==> src/rtl/difftest_mc_endpoint.sv <==
// Multi-core difftest endpoint: aggregates per-core steps, exits and UART bytes
// into one sticky run verdict, with watchdogs, warmup/perf pulses and a merged UART stream.
module difftest_mc_endpoint #(
  parameter int NUM_CORES   = 2,
  parameter int STEP_WIDTH  = 8,
  parameter int STUCK_WIDTH = 32,
  parameter int UART_DEPTH  = 16,
  localparam int CW = (NUM_CORES > 1) ? $clog2(NUM_CORES) : 1
) (
  input  logic                            clock,
  input  logic                            reset_n,
  input  logic [63:0]                     cfg_max_cycles,
  input  logic [63:0]                     cfg_max_instrs,
  input  logic [63:0]                     cfg_warmup_instr,
  input  logic [STUCK_WIDTH-1:0]          cfg_stuck_limit,
  input  logic [NUM_CORES*STEP_WIDTH-1:0] core_step,
  input  logic [NUM_CORES*64-1:0]         core_exit,
  input  logic [NUM_CORES-1:0]            uart_in_valid,
  input  logic [NUM_CORES*8-1:0]          uart_in_ch,
  output logic [NUM_CORES-1:0]            uart_in_ready,
  output logic                            uart_out_valid,
  output logic [7:0]                      uart_out_ch,
  output logic [CW-1:0]                   uart_out_core,
  input  logic                            uart_out_ready,
  output logic [63:0]                     n_cycles,
  output logic                            status_valid,
  output logic [7:0]                      status_code,
  output logic [CW-1:0]                   status_core,
  output logic [63:0]                     status_cycle,
  output logic                            perf_clean,
  output logic                            perf_dump,
  output logic [1:0]                      dbg_state
);

  localparam int AW = $clog2(UART_DEPTH);

  localparam logic [7:0] CODE_GOOD   = 8'd1;
  localparam logic [7:0] CODE_EXCEED = 8'd2;
  localparam logic [7:0] CODE_FAIL   = 8'd3;
  localparam logic [7:0] CODE_STUCK  = 8'd5;
  localparam logic [7:0] CODE_MAXCYC = 8'd6;

  typedef enum logic [1:0] {
    ST_INIT = 2'd0,
    ST_RUN  = 2'd1,
    ST_DONE = 2'd2
  } state_t;

  state_t state;

  logic [STEP_WIDTH-1:0]  step_s    [NUM_CORES];
  logic [63:0]            exit_s    [NUM_CORES];
  logic [7:0]             ch_s      [NUM_CORES];
  logic [63:0]            instr_cnt [NUM_CORES];
  logic [63:0]            instr_nxt [NUM_CORES];
  logic [STUCK_WIDTH-1:0] stuck_cnt [NUM_CORES];
  logic [NUM_CORES-1:0]   done_q;
  logic [NUM_CORES-1:0]   fail_q;
  logic                   warm_fired;

  logic          v_fire;
  logic [7:0]    v_code;
  logic [CW-1:0] v_core;
  logic          fail_hit, stuck_hit, exceed_hit;
  logic [CW-1:0] fail_idx, stuck_idx, exceed_idx;
  logic          warm_hit;

  assign dbg_state = state;

  always_comb begin
    for (int i = 0; i < NUM_CORES; i++) begin
      step_s[i]    = core_step[i*STEP_WIDTH +: STEP_WIDTH];
      exit_s[i]    = core_exit[i*64 +: 64];
      ch_s[i]      = uart_in_ch[i*8 +: 8];
      // Saturate rather than wrap so a runaway core still trips EXCEED.
      instr_nxt[i] = (instr_cnt[i] > ~64'(step_s[i])) ? '1 : instr_cnt[i] + 64'(step_s[i]);
    end
  end

  // Verdict reduction on registered state; descending scan leaves the lowest index.
  always_comb begin
    fail_hit   = 1'b0;
    stuck_hit  = 1'b0;
    exceed_hit = 1'b0;
    fail_idx   = '0;
    stuck_idx  = '0;
    exceed_idx = '0;
    for (int i = NUM_CORES - 1; i >= 0; i--) begin
      if (fail_q[i]) begin
        fail_hit = 1'b1;
        fail_idx = CW'(i);
      end
      if (cfg_stuck_limit != '0 && stuck_cnt[i] >= cfg_stuck_limit) begin
        stuck_hit = 1'b1;
        stuck_idx = CW'(i);
      end
      if (cfg_max_instrs != '0 && instr_cnt[i] >= cfg_max_instrs) begin
        exceed_hit = 1'b1;
        exceed_idx = CW'(i);
      end
    end
    v_fire = 1'b0;
    v_code = '0;
    v_core = '0;
    if (state == ST_RUN) begin
      if (fail_hit) begin
        v_fire = 1'b1; v_code = CODE_FAIL;   v_core = fail_idx;
      end else if (stuck_hit) begin
        v_fire = 1'b1; v_code = CODE_STUCK;  v_core = stuck_idx;
      end else if (&done_q) begin
        v_fire = 1'b1; v_code = CODE_GOOD;
      end else if (exceed_hit) begin
        v_fire = 1'b1; v_code = CODE_EXCEED; v_core = exceed_idx;
      end else if (cfg_max_cycles != '0 && n_cycles >= cfg_max_cycles) begin
        v_fire = 1'b1; v_code = CODE_MAXCYC;
      end
    end
    warm_hit = (state == ST_RUN) && !v_fire && !warm_fired &&
               (cfg_warmup_instr != '0) && (instr_cnt[0] >= cfg_warmup_instr);
  end

  always_ff @(posedge clock or negedge reset_n) begin
    if (!reset_n) begin
      state        <= ST_INIT;
      n_cycles     <= '0;
      status_valid <= 1'b0;
      status_code  <= '0;
      status_core  <= '0;
      status_cycle <= '0;
      perf_clean   <= 1'b0;
      perf_dump    <= 1'b0;
      warm_fired   <= 1'b0;
      done_q       <= '0;
      fail_q       <= '0;
      for (int i = 0; i < NUM_CORES; i++) begin
        instr_cnt[i] <= '0;
        stuck_cnt[i] <= '0;
      end
    end else begin
      perf_clean <= 1'b0;
      perf_dump  <= 1'b0;
      case (state)
        ST_INIT: state <= ST_RUN;
        ST_RUN: begin
          if (v_fire) begin
            // Counters freeze on the verdict edge so n_cycles stays equal to status_cycle.
            status_valid <= 1'b1;
            status_code  <= v_code;
            status_core  <= v_core;
            status_cycle <= n_cycles;
            perf_dump    <= 1'b1;
            state        <= ST_DONE;
          end else begin
            n_cycles <= n_cycles + 64'd1;
            if (warm_hit) begin
              perf_clean <= 1'b1;
              warm_fired <= 1'b1;
            end
            for (int i = 0; i < NUM_CORES; i++) begin
              instr_cnt[i] <= instr_nxt[i];
              if (&exit_s[i]) done_q[i] <= 1'b1;
              fail_q[i] <= (exit_s[i] != '0) && !(&exit_s[i]);
              if (!done_q[i]) begin
                if (step_s[i] != '0)   stuck_cnt[i] <= '0;
                else if (!(&stuck_cnt[i])) stuck_cnt[i] <= stuck_cnt[i] + 1'b1;
              end
            end
          end
        end
        ST_DONE: state <= ST_DONE;
        default: state <= ST_INIT;
      endcase
    end
  end

  // UART handshake: a byte moves at an edge where valid && ready. Sources hold valid
  // and data until accepted; uart_in_ready depends combinationally on uart_in_valid
  // and uart_out_ready, so a full FIFO can still accept when its head leaves this cycle.
  logic [AW:0]      wr_ptr, rd_ptr;
  logic [CW+7:0]    mem [UART_DEPTH];
  logic [CW-1:0]    rr_ptr;
  logic             fifo_empty, fifo_full, mem_pop, can_push;
  logic             gnt_any;
  logic [CW-1:0]    gnt_idx;
  logic [NUM_CORES-1:0] grant;

  assign fifo_empty    = (wr_ptr == rd_ptr);
  assign fifo_full     = (wr_ptr[AW] != rd_ptr[AW]) && (wr_ptr[AW-1:0] == rd_ptr[AW-1:0]);
  assign mem_pop       = !fifo_empty && (!uart_out_valid || uart_out_ready);
  assign can_push      = (state != ST_INIT) && (!fifo_full || mem_pop);
  assign uart_in_ready = grant;

  always_comb begin
    grant   = '0;
    gnt_any = 1'b0;
    gnt_idx = '0;
    for (int off = 0; off < NUM_CORES; off++) begin
      int idx;
      idx = int'(rr_ptr) + off;
      if (idx >= NUM_CORES) idx = idx - NUM_CORES;
      if (can_push && !gnt_any && uart_in_valid[idx]) begin
        gnt_any    = 1'b1;
        gnt_idx    = CW'(idx);
        grant[idx] = 1'b1;
      end
    end
  end

  always_ff @(posedge clock) begin
    if (gnt_any) mem[wr_ptr[AW-1:0]] <= {gnt_idx, ch_s[gnt_idx]};
  end

  // The output register is fed only from the FIFO head; an empty FIFO is never bypassed.
  always_ff @(posedge clock or negedge reset_n) begin
    if (!reset_n) begin
      wr_ptr         <= '0;
      rd_ptr         <= '0;
      rr_ptr         <= '0;
      uart_out_valid <= 1'b0;
      uart_out_ch    <= '0;
      uart_out_core  <= '0;
    end else begin
      if (gnt_any) begin
        wr_ptr <= wr_ptr + 1'b1;
        rr_ptr <= (int'(gnt_idx) == NUM_CORES - 1) ? '0 : gnt_idx + 1'b1;
      end
      if (mem_pop) begin
        rd_ptr         <= rd_ptr + 1'b1;
        uart_out_valid <= 1'b1;
        uart_out_ch    <= mem[rd_ptr[AW-1:0]][7:0];
        uart_out_core  <= mem[rd_ptr[AW-1:0]][CW+7:8];
      end else if (uart_out_valid && uart_out_ready) begin
        uart_out_valid <= 1'b0;
      end
    end
  end

endmodule
==> config.mk <==
export PLATFORM = asap7
export DESIGN_NAME = difftest_mc_endpoint
export DESIGN_NICKNAME = d
export VERILOG_FILES = /design/src/rtl/difftest_mc_endpoint.sv
export SDC_FILE = /design/constraint.sdc
export NUM_CORES = 2
export LEC_CHECK = 0
export BUFFER_PORTS_ARGS = -buffer_cell BUFx2_ASAP7_75t_R
export CAP_MARGIN = 20
export CORE_UTILIZATION = 45
export CORNER = BC
export DETAILED_ROUTE_END_ITERATION = 10
export PLACE_DENSITY = 0.74
export REMOVE_ABC_BUFFERS = 1
export SYNTH_ARGS = -nofsm -noshare
export SYNTH_HDL_FRONTEND = slang
export SYNTH_SLANG_ARGS = --single-unit
==> constraint.sdc <==
# times in ps, capacitances in fF
create_clock -name clock -period 530 [get_ports clock]
set_clock_uncertainty 15 [all_clocks]
set_input_delay 79.5 -clock clock [delete_from_list [all_inputs] [get_ports clock]]
set_output_delay 79.5 -clock clock [all_outputs]
set_load 5 [all_outputs]
==> asap7_excerpts/config.mk <==
# Some lines of asap7/config.mk
# A value set with ?= is a default, which the design's own settings replace.
export DONT_USE_CELLS          = *x1p*_ASAP7* *xp*_ASAP7*
export DONT_USE_CELLS          += SDF* ICG*
export PLACE_DENSITY ?= 0.60
export MIN_ROUTING_LAYER       ?= M2
export MIN_CLK_ROUTING_LAYER   ?= M4
export MAX_ROUTING_LAYER       ?= M7
==> asap7_excerpts/tech.lef <==
# Some lines of asap7/lef/asap7_tech_1x_201209.lef
LAYER M1
  TYPE ROUTING ;
  DIRECTION VERTICAL ;
  PITCH 0.036 ;
  WIDTH 0.018 ;
END M1
LAYER M2
  TYPE ROUTING ;
  DIRECTION HORIZONTAL ;
  WIDTH 0.018 ;
  PITCH 0.045 0.036 ;
END M2
LAYER M3
  TYPE ROUTING ;
  DIRECTION VERTICAL ;
  PITCH 0.036 ;
  WIDTH 0.018 ;
END M3
LAYER M4
  TYPE ROUTING ;
  DIRECTION HORIZONTAL ;
  PITCH 0.048 ;
  WIDTH 0.024 ;
END M4
LAYER M5
  TYPE ROUTING ;
  DIRECTION VERTICAL ;
  PITCH 0.048 ;
  WIDTH 0.024 ;
END M5
LAYER M6
  TYPE ROUTING ;
  DIRECTION HORIZONTAL ;
  PITCH 0.064 ;
  WIDTH 0.032 ;
END M6
LAYER M7
  TYPE ROUTING ;
  DIRECTION VERTICAL ;
  PITCH 0.064 ;
  WIDTH 0.032 ;
  TYPE ROUTING ;
  DIRECTION VERTICAL ;
END M7
# Some lines of asap7/lef/asap7sc7p5t_28_R_1x_220121a.lef
SITE asap7sc7p5t
  CLASS CORE ;
  SIZE 0.054 BY 0.270 ;
END asap7sc7p5t
==> asap7_excerpts/setRC.tcl <==
# Some lines of asap7/setRC.tcl
# Resistance in kohm and capacitance in fF, per um of wire. Final timing uses extracted values instead.
set_layer_rc -layer M2 -resistance 4.62311E-02 -capacitance 1.84542E-01
set_layer_rc -layer M3 -resistance 3.63251E-02 -capacitance 1.53955E-01
set_layer_rc -layer M4 -resistance 2.03083E-02 -capacitance 1.89434E-01
set_layer_rc -layer M5 -resistance 1.93005E-02 -capacitance 1.71593E-01
set_layer_rc -layer M6 -resistance 1.18619E-02 -capacitance 1.76146E-01
set_layer_rc -layer M7 -resistance 1.25311E-02 -capacitance 1.47030E-01
set_wire_rc -signal -resistance 3.23151E-02 -capacitance 1.73323E-01
set_wire_rc -clock -resistance 5.13971E-02 -capacitance 1.44549E-01
==> asap7_excerpts/cells.lib <==
/* An excerpt, not the whole library; the values are those that the flow read. Cells: for some kinds
   of gate, the type with the most total area after synthesis. It also covers part of the worst
   setup path after layout. Delay tables are given for some arcs of that path, cut to the rows and
   columns near its slews and loads. The other tables are samples, cut to their first index points.
   All files have the units and conditions of the first. Other cells, attributes and tables are
   omitted. */
/* asap7/lib/NLDM/asap7sc7p5t_AO_RVT_FF_nldm_211120.lib.gz */
library (asap7sc7p5t_AO_RVT_FF_nldm_211120) {
  delay_model : table_lookup;
  capacitive_load_unit (1,ff);
  leakage_power_unit : "1pW";
  time_unit : "1ps";
  voltage_unit : "1V";
  input_threshold_pct_fall : 50;
  input_threshold_pct_rise : 50;
  nom_temperature : 0;
  nom_voltage : 0.77;
  output_threshold_pct_fall : 50;
  output_threshold_pct_rise : 50;
  slew_lower_threshold_pct_fall : 10;
  slew_lower_threshold_pct_rise : 10;
  slew_upper_threshold_pct_fall : 90;
  slew_upper_threshold_pct_rise : 90;
  operating_conditions (PVT_0P77V_0C) {
    process : 1;
    temperature : 0;
    voltage : 0.77;
  }
  lu_table_template (delay_template_7x7_x1) {
    variable_1 : input_net_transition;
    variable_2 : total_output_net_capacitance;
  }
  cell (AO21x1_ASAP7_75t_R) {
    area : 0.08748;
    pin (Y) {
      direction : output;
      function : "(A1 * A2) + (B)";
      timing () {
        related_pin : "A2";
        timing_sense : positive_unate;
        timing_type : combinational;
        cell_fall (delay_template_7x7_x1) {
          index_1 ("10, 20");
          index_2 ("11.52, 23.04");
          values ( \
            "41.1169, 67.7302", \
            "43.7983, 70.4115" \
          );
        }
      }
    }
    pin (A1) {
      direction : input;
      capacitance : 0.620008;
      rise_capacitance : 0.620008;
      fall_capacitance : 0.611597;
    }
    pin (A2) {
      direction : input;
      capacitance : 0.634173;
      rise_capacitance : 0.634173;
      fall_capacitance : 0.634001;
    }
    pin (B) {
      direction : input;
      capacitance : 0.634463;
      rise_capacitance : 0.626818;
      fall_capacitance : 0.634463;
    }
  }
}
/* asap7/lib/NLDM/asap7sc7p5t_INVBUF_RVT_FF_nldm_220122.lib.gz */
library (asap7sc7p5t_INVBUF_RVT_FF_nldm_211120) {
  lu_table_template (delay_template_7x7_x1) {
    variable_1 : input_net_transition;
    variable_2 : total_output_net_capacitance;
  }
  cell (BUFx6f_ASAP7_75t_R) {
    area : 0.1458;
    pin (Y) {
      direction : output;
      function : "A";
      timing () {
        related_pin : "A";
        timing_sense : positive_unate;
        timing_type : combinational;
        cell_rise (delay_template_7x7_x1) {
          index_1 ("20, 40, 80, 160");
          index_2 ("11.52, 23.04, 46.08");
          values ( \
            "19.9247, 25.3504, 35.7968", \
            "23.5191, 28.9429, 39.4394", \
            "28.2278, 33.6601, 44.03", \
            "34.1025, 39.6278, 50.11" \
          );
        }
      }
    }
    pin (A) {
      direction : input;
      capacitance : 1.33316;
      rise_capacitance : 1.33316;
      fall_capacitance : 1.32962;
    }
  }
}
/* asap7/lib/NLDM/asap7sc7p5t_OA_RVT_FF_nldm_211120.lib.gz */
library (asap7sc7p5t_OA_RVT_FF_nldm_211120) {
  lu_table_template (delay_template_7x7_x1) {
    variable_1 : input_net_transition;
    variable_2 : total_output_net_capacitance;
  }
  cell (OA211x2_ASAP7_75t_R) {
    area : 0.11664;
    pin (Y) {
      direction : output;
      function : "(A1 * B * C) + (A2 * B * C)";
      timing () {
        related_pin : "A2";
        timing_sense : positive_unate;
        timing_type : combinational;
        cell_fall (delay_template_7x7_x1) {
          index_1 ("10, 20");
          index_2 ("1.44, 2.88");
          values ( \
            "23.5575, 26.3436", \
            "26.6167, 29.4031" \
          );
        }
      }
    }
    pin (A1) {
      direction : input;
      capacitance : 0.541166;
      rise_capacitance : 0.536639;
      fall_capacitance : 0.541166;
    }
    pin (A2) {
      direction : input;
      capacitance : 0.570419;
      rise_capacitance : 0.570067;
      fall_capacitance : 0.570419;
    }
    pin (B) {
      direction : input;
      capacitance : 0.437017;
      rise_capacitance : 0.437017;
      fall_capacitance : 0.430291;
    }
    pin (C) {
      direction : input;
      capacitance : 0.447261;
      rise_capacitance : 0.447261;
      fall_capacitance : 0.439142;
    }
  }
  cell (OA21x2_ASAP7_75t_R) {
    area : 0.10206;
    leakage_power () {
      value : 118.393;
    }
    pin (Y) {
      direction : output;
      function : "(A1 * B) + (A2 * B)";
    }
    pin (A1) {
      direction : input;
      capacitance : 0.618357;
      rise_capacitance : 0.61012;
      fall_capacitance : 0.618357;
    }
    pin (A2) {
      direction : input;
      capacitance : 0.64849;
      rise_capacitance : 0.64849;
      fall_capacitance : 0.648421;
    }
    pin (B) {
      direction : input;
      capacitance : 0.636321;
      rise_capacitance : 0.636321;
      fall_capacitance : 0.629252;
    }
  }
}
/* asap7/lib/NLDM/asap7sc7p5t_SIMPLE_RVT_FF_nldm_211120.lib.gz */
library (asap7sc7p5t_SIMPLE_RVT_FF_nldm_250407) {
  lu_table_template (delay_template_7x7) {
    variable_1 : input_net_transition;
    variable_2 : total_output_net_capacitance;
  }
  cell (AND2x2_ASAP7_75t_R) {
    area : 0.08748;
    pin (Y) {
      direction : output;
      function : "(A * B)";
      timing () {
        related_pin : "A";
        timing_sense : positive_unate;
        timing_type : combinational;
        cell_fall (delay_template_7x7) {
          index_1 ("20, 40, 80");
          index_2 ("1.44, 2.88");
          values ( \
            "19.8157, 22.0731", \
            "25.0816, 27.4386", \
            "32.54, 35.0937" \
          );
        }
      }
    }
    pin (A) {
      direction : input;
      capacitance : 0.565527;
      rise_capacitance : 0.565527;
      fall_capacitance : 0.554236;
    }
    pin (B) {
      direction : input;
      capacitance : 0.577011;
      rise_capacitance : 0.576139;
      fall_capacitance : 0.577011;
    }
  }
  cell (NAND2x2_ASAP7_75t_R) {
    area : 0.1458;
    pin (Y) {
      direction : output;
      function : "(!A) + (!B)";
      timing () {
        related_pin : "A";
        timing_sense : negative_unate;
        timing_type : combinational;
        cell_rise (delay_template_7x7) {
          index_1 ("40, 80");
          index_2 ("11.52, 23.04");
          values ( \
            "33.517, 48.88", \
            "44.9362, 62.9085" \
          );
        }
      }
    }
    pin (A) {
      direction : input;
      capacitance : 2.09909;
      rise_capacitance : 2.09909;
      fall_capacitance : 2.03619;
    }
    pin (B) {
      direction : input;
      capacitance : 2.22176;
      rise_capacitance : 2.21795;
      fall_capacitance : 2.22176;
    }
  }
  cell (OR3x1_ASAP7_75t_R) {
    area : 0.08748;
    pin (Y) {
      direction : output;
      function : "(A) + (B) + (C)";
      timing () {
        related_pin : "C";
        timing_sense : positive_unate;
        timing_type : combinational;
        cell_fall (delay_template_7x7) {
          index_1 ("5, 10");
          index_2 ("1.44, 2.88");
          values ( \
            "22.3152, 26.5745", \
            "23.1986, 27.4568" \
          );
        }
      }
    }
    pin (A) {
      direction : input;
      capacitance : 0.653695;
      rise_capacitance : 0.653695;
      fall_capacitance : 0.652467;
    }
    pin (B) {
      direction : input;
      capacitance : 0.613187;
      rise_capacitance : 0.60146;
      fall_capacitance : 0.613187;
    }
    pin (C) {
      direction : input;
      capacitance : 0.646268;
      rise_capacitance : 0.633163;
      fall_capacitance : 0.646268;
    }
  }
  cell (XNOR2x2_ASAP7_75t_R) {
    area : 0.16038;
    cell_leakage_power : 154.365;
    leakage_power () {
      value : 154.365;
    }
    pin (Y) {
      direction : output;
      function : "(A * B) + (!A * !B)";
    }
    pin (A) {
      direction : input;
      capacitance : 1.08224;
      rise_capacitance : 1.07583;
      fall_capacitance : 1.08224;
    }
    pin (B) {
      direction : input;
      capacitance : 1.01434;
      rise_capacitance : 1.01434;
      fall_capacitance : 0.918217;
    }
  }
}
/* asap7/lib/NLDM/asap7sc7p5t_SEQ_RVT_FF_nldm_220123.lib */
library (asap7sc7p5t_SEQ_RVT_FF_nldm_220123) {
  lu_table_template (delay_template_7x7) {
    variable_1 : input_net_transition;
    variable_2 : total_output_net_capacitance;
  }
  power_lut_template (passive_power_template_7x1) {
    variable_1 : input_transition_time;
  }
  cell (DFFASRHQNx1_ASAP7_75t_R) {
    area : 0.37908;
    leakage_power () {
      value : 190.671;
    }
    pin (QN) {
      direction : output;
      function : "IQN";
      timing () {
        related_pin : "CLK";
        timing_sense : non_unate;
        timing_type : rising_edge;
        cell_fall (delay_template_7x7) {
          index_1 ("10, 20, 40");
          index_2 ("5.76, 11.52");
          values ( \
            "57.9249, 73.4601", \
            "60.73, 76.2625", \
            "64.8754, 80.4174" \
          );
        }
      }
    }
    pin (CLK) {
      direction : input;
      capacitance : 0.503152;
      rise_capacitance : 0.503152;
      fall_capacitance : 0.502958;
      internal_power () {
        when : "(!D * !RESETN * !SETN * !QN)";
        rise_power (passive_power_template_7x1) {
          index_1 ("5, 10");
          values ( \
            "0.3345, 0.32966" \
          );
        }
      }
    }
    pin (D) {
      direction : input;
      capacitance : 0.623429;
      rise_capacitance : 0.623429;
      fall_capacitance : 0.620511;
    }
    pin (RESETN) {
      direction : input;
      capacitance : 0.802909;
      rise_capacitance : 0.802909;
      fall_capacitance : 0.800303;
    }
    pin (SETN) {
      direction : input;
      capacitance : 1.16446;
      rise_capacitance : 1.16211;
      fall_capacitance : 1.16446;
    }
    ff (IQN,IQNN) {
      clear : "!SETN";
      clocked_on : "CLK";
      next_state : "!D";
      preset : "!RESETN";
    }
  }
}
# After elaboration in Yosys (flattened, before gate mapping)
# Memory sizes are Yosys's and may differ from the RTL's. A register that Yosys moved wholly into a read port is not among the register bits.
# Index checks and enable logic that the tools add are counted.
[word_totals] ram_bits=144 register_bits=351 memories=1 inputBits=389
[classes] magnitude_cmp=15 mux=63 n_bitwise=7 reduce_logical=54 eq_ne=8 n_addsub=11
[mem_list] memory="mem" depth=16 word_bits=9 read_ports=1 rd_ports_with_merged_regs=1 wr=1 line_no="180" rtl="logic [CW+7:0] mem [UART_DEPTH];"
[op_table] op="$reduce_bool A64 Y1" n=5
[op_table] op="$ge A64 B64 Y1" n=4
[op_table] op="$mux W32" n=6
[op_table] op="$reduce_and A66 Y1" n=2
[op_table] op="$add A64 B8 Y64" n=2
[op_table] op="$gt A64 B64 Y1" n=2
[op_table] op="$mux W64" n=2
[op_table] op="$not A8 Y64" n=2
[op_table] op="$reduce_and A64 Y1" n=2
[op_table] op="$add A32 B1 Y32 const B" n=2
[op_table] op="$add A64 B1 Y64 const B" n=1
[op_table] op="$ge A32 B1 Y1 const B" n=2
[op_table] op="$ge A32 B32 Y1" n=2
[op_table] op="$lt A32 B3 Y1 const B" n=2
[op_table] op="$reduce_and A32 Y1" n=2
[op_table] op="$mux W1" n=41
[op_table] op="$reduce_bool A32 Y1" n=1
[op_table] op="$mux W8" n=3
[op_table] op="$logic_and A1 B1 Y1" n=20
[op_table] op="$reduce_bool A8 Y1" n=2
[op_table] op="$mux W3" n=5
[op_table] op="$add A5 B1 Y5 const B" n=2
[op_table] op="$logic_not A1 Y1" n=9
[op_table] op="$reduce_and A4 Y1" n=2
[op_table] op="23 further kinds" n=35

# Depth between registers and ports, before layout
[logic_depth] depth_word=17 depth_mapped=16

# Worst setup path after synthesis
# No wires, ideal clock.
[synth_path] kind="input to register" startpoint="input port cfg_max_instrs[62]" endpoint="register instr_cnt[106] (netlist name)" slack_ps=69.7 cell_stages=16 t_arrival_ps=429.5 required_ps=499.2 cell_sequence="BUFx2 XNOR2x2 OR4x1 OR4x1 OR4x1 OR3x1 OR5x1 OA211x2 AO21x1 BUFx3 NAND2x1 BUFx2 BUFx3 BUFx3 NOR3x1 OAI22x1"
[synth_between] elab_chain_cells=11 elab_cells_between_ends=14 cone_classes="order compare (2); mux (7); bitwise (1); reduce/logical (4)"
[synth_rtl] element="from (decl)" line_no="13" rtl="input logic [63:0] cfg_max_instrs,"
[synth_rtl] element="$ge A64 B64 Y1 or $reduce_bool A64 Y1 (tied branches)" line_no="97" rtl="if (cfg_max_instrs != '0 && instr_cnt[i] >= cfg_max_instrs) begin"
[synth_rtl] element="$logic_and A1 B1 Y1" line_no="97"
[synth_rtl] element="$mux W1" line_no="97"
[synth_rtl] element="$mux W1 *" line_no="97"
[synth_rtl] element="$mux W1 *" line_no="112" rtl="end else if (exceed_hit) begin"
[synth_rtl] element="$mux W1 *" line_no="110" rtl="end else if (&done_q) begin"
[synth_rtl] element="$mux W1 *" line_no="108" rtl="end else if (stuck_hit) begin"
[synth_rtl] element="$mux W1 *" line_no="106" rtl="if (fail_hit) begin"
[synth_rtl] element="$mux W1 *" line_no="105" rtl="if (state == ST_RUN) begin"
[synth_rtl] element="$not A1 Y1 (no source line) *"
[synth_rtl] element="$reduce_and A2 Y1 (no source line) *"
[synth_rtl] element="to (signal, indexed assignment)" line_no="160" rtl="instr_cnt[i] <= instr_nxt[i];"
[synth_rtl] element="to (decl)" line_no="54" rtl="logic [63:0] instr_cnt [NUM_CORES];"
# Every way passes the cells marked *; elsewhere a longest branch is shown, timed or not.
# A chain may end at the register's enable or synchronous reset.

# Final worst setup path
[layout_path] startpoint="register instr_cnt[55] (netlist name)" endpoint="register instr_cnt[87] (netlist name)"
[layout_between] elab_chain_cells=11
[layout_rtl] element="$ge A64 B64 Y1" line_no="97"
[layout_rtl] element="$logic_and A1 B1 Y1" line_no="97"
[layout_rtl] element="$mux W1 (2 in series)" line_no="97"
[layout_rtl] element="$mux W1" line_no="112"
[layout_rtl] element="$mux W1" line_no="110"
[layout_rtl] element="$mux W1" line_no="108"
[layout_rtl] element="$mux W1" line_no="106"
[layout_rtl] element="$mux W1" line_no="105"
[layout_rtl] element="$not A1 Y1 (no source line)"
[layout_rtl] element="$reduce_and A2 Y1 (no source line)"
# Every way passes these cells.

# The excerpt's cells in the synthesized netlist
[synth_cells_by_type] cell_type="DFFASRHQNx1" n=355 area_um2=134.573
[synth_cells_by_type] cell_type="OA21x2" n=316 area_um2=32.251
[synth_cells_by_type] cell_type="XNOR2x2" n=192 area_um2=30.793
[synth_cells_by_type] cell_type="AO21x1" n=251 area_um2=21.957
[synth_cells_by_type] cell_type="OR3x1" n=243 area_um2=21.258
[synth_cells_by_type] cell_type="AND2x2" n=135 area_um2=11.810
[synth_cells_by_type] cell_type="OA211x2" n=98 area_um2=11.431
[synth_cells_by_type] cell_type="BUFx6f" n=6 area_um2=0.875
[synth_cells_by_type] cell_type="other types (37)" n=2480 area_um2=260.603
[synth_cells_by_type] cell_type="total" n=4076 area_um2=525.551

# Slew, load and delay along the final worst setup path
# Loads are pin plus wire capacitance. Wire resistance can move a delay away from a plain table lookup.
[layout_path_start] kind="register to register" launch_clock_arrival_ps=78.8
[layout_arcs] cell_type="DFFASRHQNx1" arc="CLK -> QN" edge_in_out="rise -> fall" wire_delay_in_ps=0.0 in_slew_ps=15.3 fanout=9 load_fF=8.55 arc_delay_ps=66.5
[layout_arcs] cell_type="AND2x2" arc="A -> Y" edge_in_out="fall -> fall" wire_delay_in_ps=1.2 in_slew_ps=56.4 fanout=2 load_fF=1.43 arc_delay_ps=28.1
[layout_arcs] cell_type="OR3x1" arc="C -> Y" edge_in_out="fall -> fall" wire_delay_in_ps=0.1 in_slew_ps=8.8 fanout=2 load_fF=1.52 arc_delay_ps=23.2
[layout_arcs] cell_type="OR4x1" arc="C -> Y" edge_in_out="fall -> fall" wire_delay_in_ps=0.2 in_slew_ps=12.7 fanout=2 load_fF=1.92 arc_delay_ps=30.7
[layout_arcs] cell_type="OR4x1" arc="D -> Y" edge_in_out="fall -> fall" wire_delay_in_ps=0.3 in_slew_ps=16.5 fanout=2 load_fF=1.43 arc_delay_ps=30.0
[layout_arcs] cell_type="OR3x1" arc="A -> Y" edge_in_out="fall -> fall" wire_delay_in_ps=0.2 in_slew_ps=13.8 fanout=2 load_fF=1.82 arc_delay_ps=23.9
[layout_arcs] cell_type="OR5x1" arc="E -> Y" edge_in_out="fall -> fall" wire_delay_in_ps=0.3 in_slew_ps=14.4 fanout=1 load_fF=0.81 arc_delay_ps=33.4
[layout_arcs] cell_type="OA211x2" arc="A2 -> Y" edge_in_out="fall -> fall" wire_delay_in_ps=0.1 in_slew_ps=11.6 fanout=2 load_fF=1.53 arc_delay_ps=24.2
[layout_arcs] cell_type="AO21x1" arc="A2 -> Y" edge_in_out="fall -> fall" wire_delay_in_ps=0.1 in_slew_ps=11.4 fanout=12 load_fF=13.48 arc_delay_ps=42.7
[layout_arcs] cell_type="NAND2x2" arc="A -> Y" edge_in_out="fall -> rise" wire_delay_in_ps=2.7 in_slew_ps=76.3 fanout=11 load_fF=12.62 arc_delay_ps=44.2
[layout_arcs] cell_type="BUFx6f" arc="A -> Y" edge_in_out="rise -> rise" wire_delay_in_ps=0.6 in_slew_ps=58.8 fanout=15 load_fF=18.18 arc_delay_ps=26.4
[layout_arcs] cell_type="BUFx6f" arc="A -> Y" edge_in_out="rise -> rise" wire_delay_in_ps=3.2 in_slew_ps=26.8 fanout=36 load_fF=36.55 arc_delay_ps=27.5
[layout_arcs] cell_type="OR5x1" arc="B -> Y" edge_in_out="rise -> rise" wire_delay_in_ps=14.0 in_slew_ps=60.9 fanout=1 load_fF=0.80 arc_delay_ps=23.9
[layout_arcs] cell_type="AO21x1" arc="A2 -> Y" edge_in_out="rise -> rise" wire_delay_in_ps=0.1 in_slew_ps=9.4 fanout=1 load_fF=0.75 arc_delay_ps=13.7
[layout_capture] t_arrival_ps=540.1 required_ps=574.8 slack_ps=34.7

==> implementation parameters <==
Parameter                              Value

Logic synthesis
  Most frequently used flop master after synthesis    DFFASRHQNx1_ASAP7_75t_R
  Number of distinct library cells after synthesis    45
  Synthesized cell area    525.6 um2
  Syn_area_per_cell    around 0.13 um2
  Area fraction in compound gates after synthesis    22.36%
  Main combinational cell family by area after synthesis    simple AND/OR/NAND/NOR gates
  Simple-gate share of the synthesized area    26.71%
  Synthesized-area fraction occupied by adder cells    under 10%
  Synthesized-area fraction occupied by xor and xnor cells    7.110%
  Number of synthesized register bits    499
  Yosys warns    1
  Async set-reset flop share out of synthesis    71.14%
  Number of instances in the synthesized netlist    4076
  Part of the Yosys area used for sequential elements    approximately a third

Global routing
  Overall fraction of global-route tracks in use    12.06%
  Global-route wire length before repair    20500 um
  Sum of overflow across all layers after global routing    0
  Via count of the first global-routing pass    37280
  Maximum number of pins on one net before global-route repair    82

Clock tree
  Resized cells post-CTS    0
  Clock tree from TritonCTS    done
  Root buffer selected by CTS    BUFx8_ASAP7_75t_R
  H-Tree Depth    1
  Clock transition at the registers of the reported paths    16 ps
  Post-CTS setup buffer count    0
  Buffer depth of the longest clock path    3
  Source-to-sink clock delay at the later pin of the worst-skew pair    82 ps
  Hold-fix buffers, CTS    3
  Number of buffers created by CTS    28
  Number of clock sinks seen by CTS    approximately 500

Floorplan
  Horizontal die dimension    36.17 um
  Std-Cell Rows    126
  IO Count    about 540
  Core Footprint    1161 um2
  Vert. Die Dim    about 36 um
  Starting Density    45.27%
  Die outline area    between 1000 and 1500 um2

Pwr
  Peak supply drop    5.163 mV
  Cell internal power dissipation    roughly 3000 uW
  Combinational Power Share    approximately 37%
  Sw Share    between 30% and 40%
  Leakage    0.3780 uW
  Fraction of power consumed by the clock network    24.2%
  Power Total    about 4500 uW
  Sequential cell fraction of total power    38.5%
  Net Switching    1521 uW
  Power per standard cell area    7773 nW/um2

Timing
  Final setup TNS    0 ps
  Worst-case headroom to the max-slew limit    a little under a third
  RSZ-0062 raised after global routing    false
  Hold slack final    between 10 and 15 ps
  Tmin final    ~500 ps
  Worst Tran Pin Value    approximately 220 ps
  Final setup vio count    0
  Count of final max-slew check failures    0
  Number of hold violations in the final report    0
  Maximum clock rate    2.019 GHz
  Ratio of final minimum period to clock period    93.45%

Hold path
  Classification of the worst-slack hold path    primary input to async pin

Detailed routing
  DR DRC count    0
  Avg WL per Cell    2.709 um
  Vias per std cell    8.382
  Number of vias after detailed routing    42560
  Detailed-router iteration count before antenna repair    6
  Initial DRC Count    1137
  Antenna Violating Nets Remaining    0
  Total wire length after detailed routing    13760 um

Setup path
  Depth of the worst register-to-register path    13
  Endpoint arrival time on the critical path    540 ps
  CP Depth    13
  Largest stage delay on the critical path    about 67 ps
  Cell type group with the largest total delay on the critical path    simple AND/OR/NAND/NOR gates
  Worst-path cell chain    AND2x2 -> OR3x1 -> OR4x1 -> OR4x1 -> OR3x1 -> OR5x1 -> OA211x2 -> AO21x1 -> NAND2x2 -> BUFx6f -> BUFx6f -> OR5x1 -> AO21x1
  Startpoint class of the critical path    flop
  Endpoint type of the worst setup path    flop
  Worst Path Class, Setup    flop to flop
  Slowest library cell on the worst path    DFFASRHQNx1_ASAP7_75t_R
  CP max FO    36
  Worst Path Buf+Inv    2
  Worst path required time    575 ps

Placement
  Placed wire-length estimate after detailed placement    10430 um
  Post-place instance area    571.5 um2
  Count of input and output buffers    537
  Weighted congestion reported at the end of routability-driven placement    between 0.6 and 0.7
  Placed cells    ~5000

Final layout
  Post-route cell area    a little under 600 um2
  Final net count    approximately 5000
  Antenna diode count    0
  Area Growth Syn to Fin    11.02%
  Filler cells    6068
  Post-route non-filler standard cell count    around 5100
  Ratio of cells with drive above 1 in the final layout    38.22%

Flow run
  Number of max-cap violations    0

Run status
  Status    completed
==> metal layers <==
metal,track usage [%],vias up,routed length (um),part of all wire [%]
M7,0,-,0,0
M6,0,0,4,0.029
M5,3.215,4,617,4.5
M4,2.744,496,1721,13
M3,23.64,3225,6456,47
M2,29.46,23520,4957,36
M1,-,15310,-,-
==> worst register-to-register path: stages, from the launching register on <==
cell,delay (ps)
DFFASRHQNx1_ASAP7_75t_R,67
AND2x2_ASAP7_75t_R,29
OR3x1_ASAP7_75t_R,23
OR4x1_ASAP7_75t_R,31
OR4x1_ASAP7_75t_R,30
OR3x1_ASAP7_75t_R,24
OR5x1_ASAP7_75t_R,34
OA211x2_ASAP7_75t_R,24
AO21x1_ASAP7_75t_R,43
NAND2x2_ASAP7_75t_R,47
BUFx6f_ASAP7_75t_R,27
BUFx6f_ASAP7_75t_R,31
OR5x1_ASAP7_75t_R,38
AO21x1_ASAP7_75t_R,14
==> sequential cells by signal (all words and copies together) (netlist names), 5 cells and up <==
name,flops
mem,144
n_cycles,64
rd_ptr,5
status_cycle,64
stuck_cnt,64
wr_ptr,5
uart_out_ch,8
instr_cnt,128
==> path summary, 6_finish.rpt <==
check / slack, ps / end / start
max reg2reg: 35 / instr_cnt[87]$_DFFE_PN0P_ / instr_cnt[55]$_DFFE_PN0P_
max in group asynchronous: 355 / n_cycles[0]$_DFFE_PN0P_ / reset_n
min in group clock: 16 / uart_out_valid$_DFFE_PN0P_ / uart_out_ready
max: 35 / instr_cnt[87]$_DFFE_PN0P_ / instr_cnt[55]$_DFFE_PN0P_
min: 13 / done_q[1]$_DFFE_PN0P_ / reset_n
min reg2reg: 23 / status_valid$_DFFE_PN0P_ / status_valid$_DFFE_PN0P_
==> power groups by stage <==
| stage | Clock [uW] | Combinational (uW) | Sequential, uW |
|---|---|---|---|
| 4_1_cts | 1110 | 1690 | 1750 |
| 2_1_floorplan | 0 | 1330 | 1840 |
| 3_5_place_dp | 0 | 1680 | 1780 |
| 3_3_place_gp | 0 | 1670 | 1780 |
| 5_1_grt | 1150 | 1770 | 1760 |
| 6_report | 1100 | 1690 | 1750 |
==> layout by cell type (no fill, tap or decap), types with 8 or more instances in the layout <==
cell	instances
MAJx2_ASAP7_75t_R	104
OA21x2_ASAP7_75t_R	316
OA22x2_ASAP7_75t_R	49
OAI22x1_ASAP7_75t_R	30
OR5x1_ASAP7_75t_R	103
NAND3x1_ASAP7_75t_R	8
AND4x1_ASAP7_75t_R	60
AOI21x1_ASAP7_75t_R	59
BUFx16f_ASAP7_75t_R	26
XOR2x2_ASAP7_75t_R	41
TIEHIx1_ASAP7_75t_R	355
AO21x1_ASAP7_75t_R	250
AO21x2_ASAP7_75t_R	11
BUFx2_ASAP7_75t_R	540
XNOR2x2_ASAP7_75t_R	192
DFFHQNx1_ASAP7_75t_R	144
INVx1_ASAP7_75t_R	361
AOI22x1_ASAP7_75t_R	58
OA211x2_ASAP7_75t_R	98
OR2x2_ASAP7_75t_R	213
NAND2x1_ASAP7_75t_R	285
AND5x1_ASAP7_75t_R	25
DFFASRHQNx1_ASAP7_75t_R	355
AND2x2_ASAP7_75t_R	135
NOR2x1_ASAP7_75t_R	118
OAI21x1_ASAP7_75t_R	128
OR4x1_ASAP7_75t_R	220
BUFx3_ASAP7_75t_R	38
BUFx6f_ASAP7_75t_R	15
AO221x1_ASAP7_75t_R	21
NOR3x1_ASAP7_75t_R	10
OR3x1_ASAP7_75t_R	243
AO22x1_ASAP7_75t_R	14
AND3x1_ASAP7_75t_R	74
==> cell usage after synthesis, types with 2 or more instances <==
master | n | area share (%)
AND2x2_ASAP7_75t_R | 135 | 2.2
AND3x1_ASAP7_75t_R | 74 | 1.2
AND4x1_ASAP7_75t_R | 60 | 1.2
AND5x1_ASAP7_75t_R | 25 | 0.55
AO211x2_ASAP7_75t_R | 2 | 0.089
AO21x1_ASAP7_75t_R | 251 | 4.2
AO21x2_ASAP7_75t_R | 10 | 0.19
AO221x1_ASAP7_75t_R | 21 | 0.58
AO222x2_ASAP7_75t_R | 5 | 0.17
AO22x1_ASAP7_75t_R | 14 | 0.35
AO32x1_ASAP7_75t_R | 4 | 0.089
AOI211x1_ASAP7_75t_R | 7 | 0.23
AOI21x1_ASAP7_75t_R | 59 | 1.3
AOI221x1_ASAP7_75t_R | 3 | 0.12
AOI22x1_ASAP7_75t_R | 58 | 1.6
BUFx2_ASAP7_75t_R | 297 | 4.1
BUFx3_ASAP7_75t_R | 14 | 0.23
BUFx6f_ASAP7_75t_R | 6 | 0.17
DFFASRHQNx1_ASAP7_75t_R | 355 | 26
DFFHQNx1_ASAP7_75t_R | 144 | 8.0
FAx1_ASAP7_75t_R | 2 | 0.078
INVx1_ASAP7_75t_R | 362 | 3.0
MAJx2_ASAP7_75t_R | 104 | 2.6
NAND2x1_ASAP7_75t_R | 286 | 4.8
NAND3x1_ASAP7_75t_R | 8 | 0.24
NOR2x1_ASAP7_75t_R | 118 | 2.0
NOR3x1_ASAP7_75t_R | 10 | 0.31
OA211x2_ASAP7_75t_R | 98 | 2.2
OA21x2_ASAP7_75t_R | 316 | 6.1
OA222x2_ASAP7_75t_R | 3 | 0.10
OA22x2_ASAP7_75t_R | 49 | 1.4
OAI21x1_ASAP7_75t_R | 128 | 2.8
OAI22x1_ASAP7_75t_R | 30 | 0.83
OR2x2_ASAP7_75t_R | 213 | 3.5
OR3x1_ASAP7_75t_R | 243 | 4.0
OR4x1_ASAP7_75t_R | 220 | 4.3
OR5x1_ASAP7_75t_R | 103 | 2.3
XNOR2x2_ASAP7_75t_R | 192 | 5.9
XOR2x2_ASAP7_75t_R | 41 | 1.3
==> layout make-up <==
type / instances / area, um2 / area share [%]
Clock buffer: 34 / 9.696 / 1.662
Tap cell: 316 / 9.215 / 1.579
Tie cell: 360 / 15.75 / 2.699
Sequential cell: 499 / 176.6 / 30.26
Timing Repair Buffer: 593 / 44.98 / 7.709
Clock inverter: 18 / 2.056 / 0.3523
Inverter: 362 / 15.85 / 2.716
Multi-Input combinational cell: 2896 / 309.4 / 53.02
==> logic make-up (layout without fill, tap and decap cells) <==
kind of cell,count (synthesis),count (layout)
XOR/XNOR,233,233
other,2,360
buffers and inverters,679,1007
flip-flops,499,499
AND/OR/NAND/NOR,1499,1499
AO/OA/AOI/OAI,1058,1058
adder cells (fa/ha/maj),106,106
==> stage by stage <==
| step | setup slack (ps) | util (%) |
|---|---|---|
| finish | 34.73 | 50.26 |
| global route | 28.50 | 50.26 |
| CTS | 44.20 | 50.26 |
| detailed placement | 14.93 | 49.23 |
| global placement | 17.03 | 49.23 |
| floorplan | -508.7 | - |
Note: power is estimated with default switching activity, not from simulation.
